[src/rtl/pcileech_com_pkg.sv]
// Shared definitions for the 32-bit com stream framing.
// Resync magic dword and the tx/rx lockstep state encoding.
package pcileech_com_pkg;

  localparam logic [31:0] COM_MAGIC_RESYNC = 32'h66665555;

  typedef enum logic [1:0] {
    IDLE,
    SYNC1,
    HI,
    LO
  } com_tx_state_t;

endpackage

[src/rtl/pcileech_com_tx64to32.sv]
// 64->32 serializer: upper dword first, resync preamble on start/idle/request.
// Ports: clk, rst_n, din/din_valid/din_ready, dout/dout_valid/dout_ready, resync_req, busy, tx_dword_cnt.
module pcileech_com_tx64to32
  import pcileech_com_pkg::*;
#(
  parameter logic [31:0] MAGIC              = COM_MAGIC_RESYNC,
  parameter int          RESYNC_IDLE_CYCLES = 64
) (
  input  logic        clk,
  input  logic        rst_n,
  input  logic [63:0] din,
  input  logic        din_valid,
  output logic        din_ready,
  output logic [31:0] dout,
  output logic        dout_valid,
  input  logic        dout_ready,
  input  logic        resync_req,
  output logic        busy,
  output logic [31:0] tx_dword_cnt
);

  localparam logic [15:0] IDLE_MAX  = 16'(RESYNC_IDLE_CYCLES);
  localparam logic [15:0] IDLE_LAST = 16'(RESYNC_IDLE_CYCLES - 1);

  com_tx_state_t state, state_nxt;
  logic [63:0]   hold;
  logic          hold_full;
  logic          sync_pending;
  logic [15:0]   idle_cnt;

  logic [31:0]   dout_nxt;
  logic          dval_nxt;
  logic          sync_clr;
  logic          hold_free;
  logic          advance;
  logic          accept;
  logic          dout_hs;
  logic          idle_hit;

  assign advance   = ~dout_valid | dout_ready;
  assign din_ready = ~hold_full | ((state == LO) & advance);
  assign accept    = din_valid & din_ready;
  assign dout_hs   = dout_valid & dout_ready;
  assign busy      = hold_full | dout_valid;
  // Fires on the idle cycle that brings the counter up to the limit.
  assign idle_hit  = ~busy & (idle_cnt == IDLE_LAST);

  always_comb begin
    state_nxt = state;
    dout_nxt  = dout;
    dval_nxt  = dout_valid;
    sync_clr  = 1'b0;
    hold_free = 1'b0;
    if (advance) begin
      unique case (state)
        IDLE: begin
          if (hold_full) begin
            dval_nxt = 1'b1;
            if (sync_pending) begin
              dout_nxt  = MAGIC;
              state_nxt = SYNC1;
            end else begin
              dout_nxt  = hold[63:32];
              state_nxt = LO;
            end
          end else begin
            dval_nxt = 1'b0;
          end
        end
        SYNC1: begin
          dout_nxt  = MAGIC;
          dval_nxt  = 1'b1;
          sync_clr  = 1'b1;
          state_nxt = HI;
        end
        HI: begin
          dout_nxt  = hold[63:32];
          dval_nxt  = 1'b1;
          state_nxt = LO;
        end
        LO: begin
          dout_nxt  = hold[31:0];
          dval_nxt  = 1'b1;
          hold_free = 1'b1;
          state_nxt = IDLE;
        end
      endcase
    end
  end

  always_ff @(posedge clk or negedge rst_n) begin
    if (!rst_n) begin
      state      <= IDLE;
      dout       <= '0;
      dout_valid <= 1'b0;
    end else begin
      state      <= state_nxt;
      dout       <= dout_nxt;
      dout_valid <= dval_nxt;
    end
  end

  // A word taken during the LO load keeps the hold register full.
  always_ff @(posedge clk or negedge rst_n) begin
    if (!rst_n) begin
      hold      <= '0;
      hold_full <= 1'b0;
    end else begin
      if (accept) hold <= din;
      if (accept) hold_full <= 1'b1;
      else if (hold_free) hold_full <= 1'b0;
    end
  end

  // Set beats clear so a request during SYNC1 still covers the next word.
  always_ff @(posedge clk or negedge rst_n) begin
    if (!rst_n) sync_pending <= 1'b1;
    else if (resync_req | idle_hit) sync_pending <= 1'b1;
    else if (sync_clr) sync_pending <= 1'b0;
  end

  always_ff @(posedge clk or negedge rst_n) begin
    if (!rst_n) idle_cnt <= '0;
    else if (busy) idle_cnt <= '0;
    else if (idle_cnt != IDLE_MAX) idle_cnt <= idle_cnt + 16'd1;
  end

  always_ff @(posedge clk or negedge rst_n) begin
    if (!rst_n) tx_dword_cnt <= '0;
    else if (dout_hs) tx_dword_cnt <= tx_dword_cnt + 32'd1;
  end

endmodule

[config.mk]
export PLATFORM = asap7
export DESIGN_NAME = pcileech_com_tx64to32
export DESIGN_NICKNAME = d
export VERILOG_FILES = /design/src/rtl/pcileech_com_pkg.sv /design/src/rtl/pcileech_com_tx64to32.sv
export SDC_FILE = /design/constraint.sdc
export NUM_CORES = 1
export LEC_CHECK = 0
export BUFFER_PORTS_ARGS = -buffer_cell BUFx2_ASAP7_75t_R
export CORE_MARGIN = 3
export CORE_UTILIZATION = 45
export CORNER = BC
export DETAILED_ROUTE_END_ITERATION = 7
export PLACE_DENSITY = 0.68
export SYNTH_ARGS = -nofsm -noshare
export SYNTH_HDL_FRONTEND = slang
export SYNTH_SLANG_ARGS = --single-unit
[constraint.sdc]
# times in ps, capacitances in fF
create_clock -name clk -period 350 [get_ports clk]
set_input_delay 17.5 -clock clk [delete_from_list [all_inputs] [get_ports clk]]
set_output_delay 17.5 -clock clk [all_outputs]
set_load 5 [all_outputs]
==> impl_results.md, run 1 <==
- Status: finished with violations
- Failing checks: hold timing
- Synth Register Bits: around 150
- Die area: between 400 and 500 µm²
- Leakage dissipation: between 60 and 70 nW
- IO buf count: approximately 140
- Hold WC Path Type: primary input to async pin
- XOR/XNOR share of the synthesized area: ~4.8%
- GPL Wtd Cong: roughly 0.54
- Root Buffer: BUFx4
- Fin Hold WS: -2.15 ps
- Fin. Hold Viols: 2
- Grt total ovfl: 0
- Fmax: around 3500 MHz
- Crit path required time: around 330 ps
- Most frequent cells in the layout: BUFx2 (365), DFFASRHQNx1 (149), TIEHIx1 (149)
- Fin crit period: ~280 ps
- CP startpoint kind: flip-flop
- I/O pin count: 136
- Post-synthesis adder-cell area fraction: 0%
- Most common cell after layout, fill and taps aside: BUFx2
- Synthesis Warnings: 1
- Reg-to-reg endpoint: tx_dword_cnt[20]
- Dpl cells: ~1000
- VDD IR max: between 6 and 7 mV
- Max-capacitance violation count: 0
- Via-to-Cell Ratio: ~6.3
- Tcrit/Tclk final: ~81%
- Register-to-Register Path Depth: 4
- WL M2: a little under 900 µm
- Setup TNS: 0 ps
- Worst setup EP type: primary output
- Vias in the first global route: ~7600
- Worst-path fanout max: 67
- CP Launch Point: dout_valid
- Slew @ Worst Pin: 175 ps
- DR pass1 iterations: 4
- Slew HR: a little under half
- Row count: between 50 and 60
- R2r setup slk: a little over 100 ps
- Routed wl M3: around 1300 µm
- Final nets: 1215
- Layout cell share with drive strength beyond 1: a little over 40%
- Post-route insts no fill: between 1000 and 1500
- Clk sink count: ~150
- N_diodes: 0
- Vias: between 8000 and 9000
- Crit path cell chain: OR2x2 -> AO21x2 -> BUFx6f -> BUFx2
- Antenna Violating Nets Remaining: 0
- Mapped cell area: just over 100 µm²
- Global-route wire length before repair: 4020 µm
- Slew Limit Fails: 0
- H-Tree Depth: 4
- Initial Util: between 40% and 50%
- Layout area overhead: 38.9%
- Clock skew: just under 7 ps
- Critical Path Max Stage Delay: between 50 and 60 ps
- Total core area: roughly 220 µm²
- Post-synth cell types: 28
- Max Root-Sink Buffers: 2
- Die W: 21.2 µm
- Drc violations: 0
- RSZ-0062 raised after global routing: no
- M4 wire len: roughly 290 µm
- Area share of and/or/nand/nor cells after synthesis: under 10%
- Die Y: 21.2 µm
- Largest net degree at the start of global routing: 68
- CP Data Arrival Time: 266 ps
- DRT iter0 DRCs: 350
- Drt total wl: 2610 µm
- Power Dens Cells: 20000 nW/µm²
- Clock transition at the registers of the reported paths: between 10 and 15 ps
- Setup Viol. Count Final: 0
- CP Buf/Inv Count: 2
- Synth Instances: between 600 and 700
- CTS tree: done
- Slowest cell on the critical path: DFFASRHQNx1
- WL/cell: roughly 2 µm
- Syn avg cell area: approximately 0.16 µm²
- Worst-Skew Late Latency: about 65 ps
- Main combinational cell family by area after synthesis: compound AO/OA/AOI/OAI gates
- Detailed placer's ending HPWL: ~1700 µm
- Kind of critical path: flip-flop to primary output
- Post-synthesis sequential area ratio: 54.6%
- GRT Util Overall: 6.89%
- Compound-cell area share of the yosys netlist: 22.8%
- Final Power: between 0.002 and 0.003 W
- Reg2reg start: tx_dword_cnt[3]
- Number of CTS-inserted buffers: 17
- CP delay by family, top: buffers and inverters
[repair_timing]
item                                   4_1_cts  5_1_grt
hold buffers                               208       23
setup buffers                                0        0
endpoints found under the hold margin      128       23
setup endpoints to repair                    0        0
gates resized for setup                      0        0
[registers in the layout, summed over array words and instances, names as in the netlist]
signal,cells
hold,64
idle_cnt,16
sync_pending,1
hold_full,1
dout_valid,1
tx_dword_cnt,32
dout,32
state,2
[through the flow]
stage	utilization (%)	setup WS, ps	area [µm²]
after CTS	63.3	70.9	142
after global routing	64.1	56.9	144
after global placement	53.6	110	120
final	64.1	66.3	144
after floorplan	-	149	110
after detailed placement	53.6	109	120
[power breakdown]
group / switching [W] / internal [W] / total [W]
registers: 0.000180 / 0.000912 / 0.00109
clock network: 0.000308 / 0.000343 / 0.000651
logic: 0.000575 / 0.000557 / 0.00113
total: 0.00106 / 0.00181 / 0.00288
[final cells by class]
cell class,instances,area [µm²]
Clock buffer,19,3.83
Tie cell,149,6.52
Sequential cell,149,56.5
Fill cell,1175,80.7
Timing Repair Buffer,375,27.7
Inverter,104,4.55
Clock inverter,13,2.78
Multi-Input combinational cell,350,38.8
Tap cell,110,3.21
[worst reg2reg max path, stage by stage, from the launching register on]
cell         delay (ps)
DFFASRHQNx1          49
OR2x2                21
OR5x1                88
OR5x1                54
XNOR2x2              22
[cell families after synthesis]
kind of cell	after synthesis
compound gates	213
xor+xnor	30
other cells	1
flops	149
buf+inv	149
simple gates	107
[Yosys cell counts]
| master | number | area, µm² |
|---|---|---|
| OR2x2 | 11 | 0.962 |
| AND3x1 | 14 | 1.22 |
| BUFx3 | 4 | 0.350 |
| AND2x2 | 8 | 0.700 |
| OA211x2 | 4 | 0.467 |
| BUFx4f | 4 | 0.467 |
| NOR2x1 | 5 | 0.437 |
| TIEHIx1 | 1 | 0.0437 |
| OA21x2 | 19 | 1.94 |
| OR5x1 | 15 | 1.75 |
| OR4x1 | 21 | 2.14 |
| BUFx4 | 1 | 0.102 |
| BUFx2 | 34 | 2.48 |
| DFFASRHQNx1 | 149 | 56.5 |
| AND4x1 | 3 | 0.306 |
| OAI22x1 | 1 | 0.146 |
| XNOR2x1 | 11 | 1.92 |
| OAI21x1 | 26 | 3.03 |
| AO21x1 | 67 | 5.86 |
| INVx1 | 104 | 4.55 |
| XNOR2x2 | 17 | 2.73 |
| NAND2x1 | 11 | 0.962 |
| OR5x2 | 1 | 0.131 |
| AO221x1 | 33 | 4.81 |
| AOI21x1 | 63 | 7.35 |
| BUFx6f | 2 | 0.292 |
| OR3x1 | 18 | 1.57 |
| XOR2x2 | 2 | 0.321 |
[worst max-delay path by stage]
stage	to	slack, ps	cells past startpoint
after global routing	din_ready	57	4
after global placement	tx_dword_cnt[20]	110	4
final	din_ready	66	4
after floorplan	tx_dword_cnt[28]	149	5
after detailed placement	tx_dword_cnt[20]	109	4
after CTS	din_ready	71	4
[metal layers]
layer	track usage (%)	vias to the layer above	part of all wire [%]
M7	0	-	0
M6	0	0	0
M5	2.70	0	5.2
M4	2.74	106	11
M3	13.9	472	50
M2	14.3	4410	33
M1	-	3051	-
No activity file was read; power rests on OpenSTA's default activity.
==> run 2: changes to the inputs <==
Settings changed: ABC_AREA from default to 1, PLACE_DENSITY 0.68 to 0.67.
Clock period 350 ps to 265 ps, I/O delays scaled along.
==> impl_results.md, run 2 <==
- Status: finished clean
- Crit path required time: 252 ps
- Synthesis Warnings: 1
- Kind of critical path: flip-flop to primary output
- R2r setup slk: between 30 and 40 ps
- Detailed placer's ending HPWL: around 2000 µm
- Switch Pwr: 0.00187 W
- Cell Int Power: 0.00277 W
- Yosys top cell by area: DFFASRHQNx1
- Slew @ Worst Pin: 192 ps
- GPL Wtd Cong: 0.534
- Die Y: ~22 µm
- Final nets: approximately 1400
- N_diodes: 0
- Post-synthesis sequential area ratio: between 40% and 50%
- Most frequent cell after synthesis: DFFASRHQNx1
- Grt total ovfl: 0
- Worst setup EP type: primary output
- CP startpoint kind: flip-flop
- Reg area: 56.5 µm²
- Fillers: roughly 1300
- Fmax: between 4000 and 5000 MHz
- Tcrit/Tclk final: 90.2%
- Most frequent cells after synthesis: DFFASRHQNx1 (149), NAND2x1 (127), INVx1 (111)
- Post-CTS setup repair buffer count: 0
- Syn avg cell area: approximately 0.14 µm²
- Antenna Violating Nets Remaining: 0
- Top post-synthesis cells by area: DFFASRHQNx1 (49%), NAND2x1 (9.6%), OA21x2 (6.4%)
- Setup Viol. Count Final: 0
- Hold buffers post-CTS: between 200 and 250
- IO buf count: around 140
- Sequential Power Share: between 30% and 40%
- GRT Util Overall: roughly 7.2%
- Global-route wire length before repair: ~4500 µm
- Row count: just under 60
- Clock skew: between 4 and 5 ps
- Mapped cell area: roughly 120 µm²
- Max Root-Sink Buffers: 2
- Pre-CTS setup slack: around 53 ps
- Most frequent cells in the layout: BUFx2 (384), DFFASRHQNx1 (149), TIEHIx1 (149)
- Clock transition at the registers of the reported paths: about 12 ps
- Worst-path fanout max: 20
- Total core area: 251 µm²
- Clock Power Share: between 10% and 20%
- Ys flop type: DFFASRHQNx1
- Gate power share: ~47%
- Max FFs per register: 64
- Worst-Skew Late Latency: 63 ps
- Post-synth cell types: 29
- Fin crit period: around 240 ps
- DRT iter0 DRCs: ~180
- Top reg by flops: hold
- Most common cell after layout, fill and taps aside: BUFx2
- RSZ-0062 raised after global routing: no
- WL M2: roughly 1000 µm
- Largest regs: hold: 64 flops, dout: 32 flops, tx_dword_cnt: 32 flops
- Area of the multi-input gates: 52.0 µm²
- Power Dens Cells: between 20000 and 30000 nW/µm²
- WL/cell: between 1.5 and 2 µm
- Root Buffer: BUFx4
- Vias in the first global route: 8563
- Clk sink count: 149
- Top cell type's share of synthesized area: about half
- FFs w/ async S/R, synth: 100%
- H-Tree Depth: 4
- Initial Util: around 46%
- Final WS setup: ~26 ps
- Leakage dissipation: 78.4 nW
- Layout cell share with drive strength beyond 1: approximately 42%
- Vias: about 9100
- M4 wire len: 343 µm
- Synth Instances: around 800
- Number of CTS-inserted buffers: 17
- Drt total wl: slightly below 3000 µm
- I/O pin count: 136
- Layout area overhead: 36.7%
- Synth Register Bits: ~150
- Sw Share: just over 40%
- Drc violations: 0
- DR pass1 iterations: 4
- VDD IR max: roughly 11 mV
- Die W: ~22 µm
- Max-capacitance violation count: 0
- CTS tree: done
- Hold WC Path Type: primary input to flip-flop
- Largest net degree at the start of global routing: between 50 and 60
- Fin. Hold Viols: 0
- Die area: 487 µm²
- Routed wl M3: around 1400 µm
- Post_cts resized: 0
- Slew Limit Fails: 0
- Via-to-Cell Ratio: between 6 and 7
- Slew HR: between 30 and 40%
- Setup TNS: 0 ps
- CP Data Arrival Time: between 200 and 250 ps
[run 2: cell types whose count changed in the layout (fill, tap and decap cells not counted), sizes merged, moves of 16 or more]
cell / change
AOI21: -52
OR5: -16
BUF: +28
XOR2: +22
NAND2: +118
AND3: +24
NOR2: +77
OA21: +54
OR4: -21
AOI22: +24
AO221: -33
OR3: -18
XNOR2: -28
[run 2: area by class of cell]
class	instances	share of cell area, %
repair buffers	401	18.8
multi-input cells	511	32.7
flip-flops and latches	149	35.5
clock inverters	11	1.06
clock buffers	21	2.47
inverters	116	3.25
tie cells	149	4.10
well taps	116	2.13
[run 2: per-layer routing]
metal  global-route usage [%]  vias to the layer above  part of all wire [%]
M7                          0                        -                     0
M6                          0                        0                 0.068
M5                       2.65                       12                   5.7
M4                       3.24                      141                    12
M3                       14.1                      516                    48
M2                       15.3                     4895                    35
M1                          -                     3501                     -
[run 2: cell families after synthesis]
logic type / share of synthesized area [%]
AO/OA/AOI/OAI: 18.0
buffers and inverters: 6.72
other: 0.0376
flip-flops: 48.6
XOR/XNOR: 3.31
AND/OR/NAND/NOR: 23.4
[run 2: power groups by stage]
stage	combinational [W]	clock, W	sequential [W]
after floorplan	0.00160	0	0.00161
after global placement	0.00195	0	0.00165
after detailed placement	0.00197	0	0.00165
after CTS	0.00220	0.000811	0.00164
after global routing	0.00230	0.000839	0.00166
final	0.00219	0.000806	0.00164
[run 2: worst max-delay path, cell delays in order, from the launching register on]
cell and delay, ps:
DFFASRHQNx1 53, INVx2 14, NAND2x2 10, AO21x1 23, BUFx3 31, BUFx2 29
[run 2: final timing paths]
check | start | to | depth (start not counted)
max reg2reg | dout_valid | hold[13] | 8
min | din[13] | hold[13] | 5
max in group asynchronous | rst_n | idle_cnt[11] | 5
max | dout_valid | din_ready | 5
min in group asynchronous | rst_n | hold[34] | 5
min reg2reg | dout[31] | dout[31] | 1
[run 2: metrics by stage]
step	instances	power [W]	hold WS, ps	instance area, µm²	utilization, %
2_1_floorplan	956	0.00321	-12.5	123	-
3_3_place_gp	1194	0.00360	29.7	135	53.9
3_5_place_dp	1194	0.00362	29.8	135	53.9
4_1_cts	1468	0.00465	0.00350	159	63.2
5_1_grt	1474	0.00480	0.217	159	63.3
6_report	1474	0.00464	2.83	159	63.3
==> run 3: changes to the inputs <==
Settings changed: CORE_UTILIZATION 45 to 24, PLACE_DENSITY 0.67 to default.
==> impl_results.md, run 3 (synthesis gave the netlist of run 2 again) <==
- WL/cell: between 2 and 2.5 µm
- Global-route wire length before repair: ~4800 µm
- Routed wl M3: ~1500 µm
- Clk sink count: roughly 150
- Die W: between 20 and 30 µm
- Final nets: 1395
- Slew Limit Fails: 0
- Clock transition at the registers of the reported paths: 11 ps
- Drc violations: 0
- Setup Viol. Count Final: 0
- CTS tree: done
- Area of the multi-input gates: 52.0 µm²
- Worst hold endpoint: hold[24]
- M4 wire len: 390 µm
- Layout area overhead: 38.5%
- Hold Path Depth: 5
- Reg2reg start: dout_valid
- Max-capacitance violation count: 0
- Fmax: around 4200 MHz
- Hold buffers post-CTS: ~230
- Total core area: ~470 µm²
- Leakage dissipation: between 70 and 80 nW
- Register-to-Register Path Depth: 8
- DR pass1 iterations: 4
- Vias: ~9000
- Slew @ Worst Pin: between 100 and 150 ps
- R2r setup slk: 36 ps
- Worst-Skew Late Latency: about 61 ps
- Max Root-Sink Buffers: 2
- Largest net degree at the start of global routing: 48
- Setup TNS: 0 ps
- Drt total wl: 3160 µm
- Tcrit/Tclk final: 89.2%
- Most common cell after layout, fill and taps aside: BUFx2
- Grt total ovfl: 0
- Hold WC Path Type: primary input to flip-flop
- H-Tree Depth: 4
- IO buf count: 135
- Fin. Hold Viols: 0
- Fillers: roughly 2200
- GPL Wtd Cong: around 0.55
- Detailed placer's ending HPWL: between 2000 and 2500 µm
- Crit path required time: roughly 250 ps
- Antenna Violating Nets Remaining: 0
- Vias in the first global route: about 8600
- RSZ-0062 raised after global routing: no
- Die Y: 28.0 µm
- CP Data Arrival Time: between 200 and 250 ps
- N_diodes: 0
- CP startpoint kind: flip-flop
- I/O pin count: 136
- Power Dens Cells: 30600 nW/µm²
- Number of CTS-inserted buffers: 17
- Hold_sp: din[24]
- Most frequent cells in the layout: BUFx2 (367), DFFASRHQNx1 (149), TIEHIx1 (149)
- WL M2: 1200 µm
- VDD IR max: ~9.7 mV
- Layout cell share with drive strength beyond 1: 40.7%
- Kind of critical path: flip-flop to primary output
- Die area: around 780 µm²
- Reg-to-reg endpoint: hold[50]
- Max FFs per register: 64
- Final Power: a little under 0.005 W
- Slew HR: between 60% and 70%
- Row count: 80
- Reg area: 56.5 µm²
- Post_cts resized: 0
- Via-to-Cell Ratio: around 6
- Status: finished clean
- Post-CTS setup repair buffer count: 0
- Initial Util: between 20 and 25%
- Worst setup EP type: primary output
- Largest regs: hold: 64 flops, dout: 32 flops, tx_dword_cnt: 32 flops
- DRT iter0 DRCs: between 100 and 150
- Clock skew: 5.59 ps
- Root Buffer: BUFx8
- Fin crit period: 236 ps
- Top reg by flops: hold
- Worst-path fanout max: 20
- GRT Util Overall: just under 5%
==> run 3: cell count changes in the layout (fill, tap and decap cells not counted) <==
cell | before | now
BUFx12 | 1 | 0
BUFx4 | 1 | 0
BUFx16f | 0 | 16
BUFx10 | 16 | 0
BUFx3 | 13 | 10
INVx5 | 3 | 2
BUFx2 | 384 | 367
INVx4 | 4 | 2
INVx3 | 2 | 4
BUFx8 | 1 | 4
CKINVDCx6p67 | 0 | 1
==> run 3: worst max-delay path, stage by stage (launching register included) <==
cell         delay (ps)
DFFASRHQNx1          53
INVx2                14
NAND2x2               9
AO21x1               23
BUFx3                29
BUFx2                29
==> run 3: how the worst max path moves through the flow <==
stage	from	end	slack [ps]	cells past startpoint
5_1_grt	dout_valid	din_ready	18	5
3_3_place_gp	state[0]	state[0]	54	5
4_1_cts	dout_valid	din_ready	24	5
6_report	dout_valid	din_ready	29	5
3_5_place_dp	state[0]	state[0]	53	5
2_1_floorplan	dout_valid	hold[36]	78	8
==> run 3: metal layers <==
layer	track usage (%)	vias to the layer above	part of all wire, %
M1	-	3463	-
M5	1.31	0	3.5
M3	9.31	492	46
M2	10.5	4944	38
M7	0	-	0
M4	2.80	84	12
M6	0	0	0
==> run 3: report_power, final <==
part | internal [W] | total, W | switching [W]
registers | 0.00132 | 0.00165 | 0.000329
logic | 0.00101 | 0.00219 | 0.00118
clock network | 0.000661 | 0.00109 | 0.000428
==> run 3: cell type report <==
type,count,area share [%]
clock inverter,11,1.19
inverter,116,3.20
tap,160,2.90
multi-input combinational,511,32.3
sequential,149,35.1
tie,149,4.05
timing repair buffer,382,17.6
clock buffer,21,3.67
==> run 3: through the flow <==
stage	cell area (µm²)	hold WS [ps]	util, %	instances	worst slack (ps)
finish	161	3.19	33.9	1499	28.5
global route	161	0.309	33.9	1499	18.5
CTS	161	0.187	33.9	1495	23.7
detailed placement	136	27.9	28.7	1235	53.5
global placement	136	26.7	28.7	1235	54.3
floorplan	123	-12.5	-	956	77.8
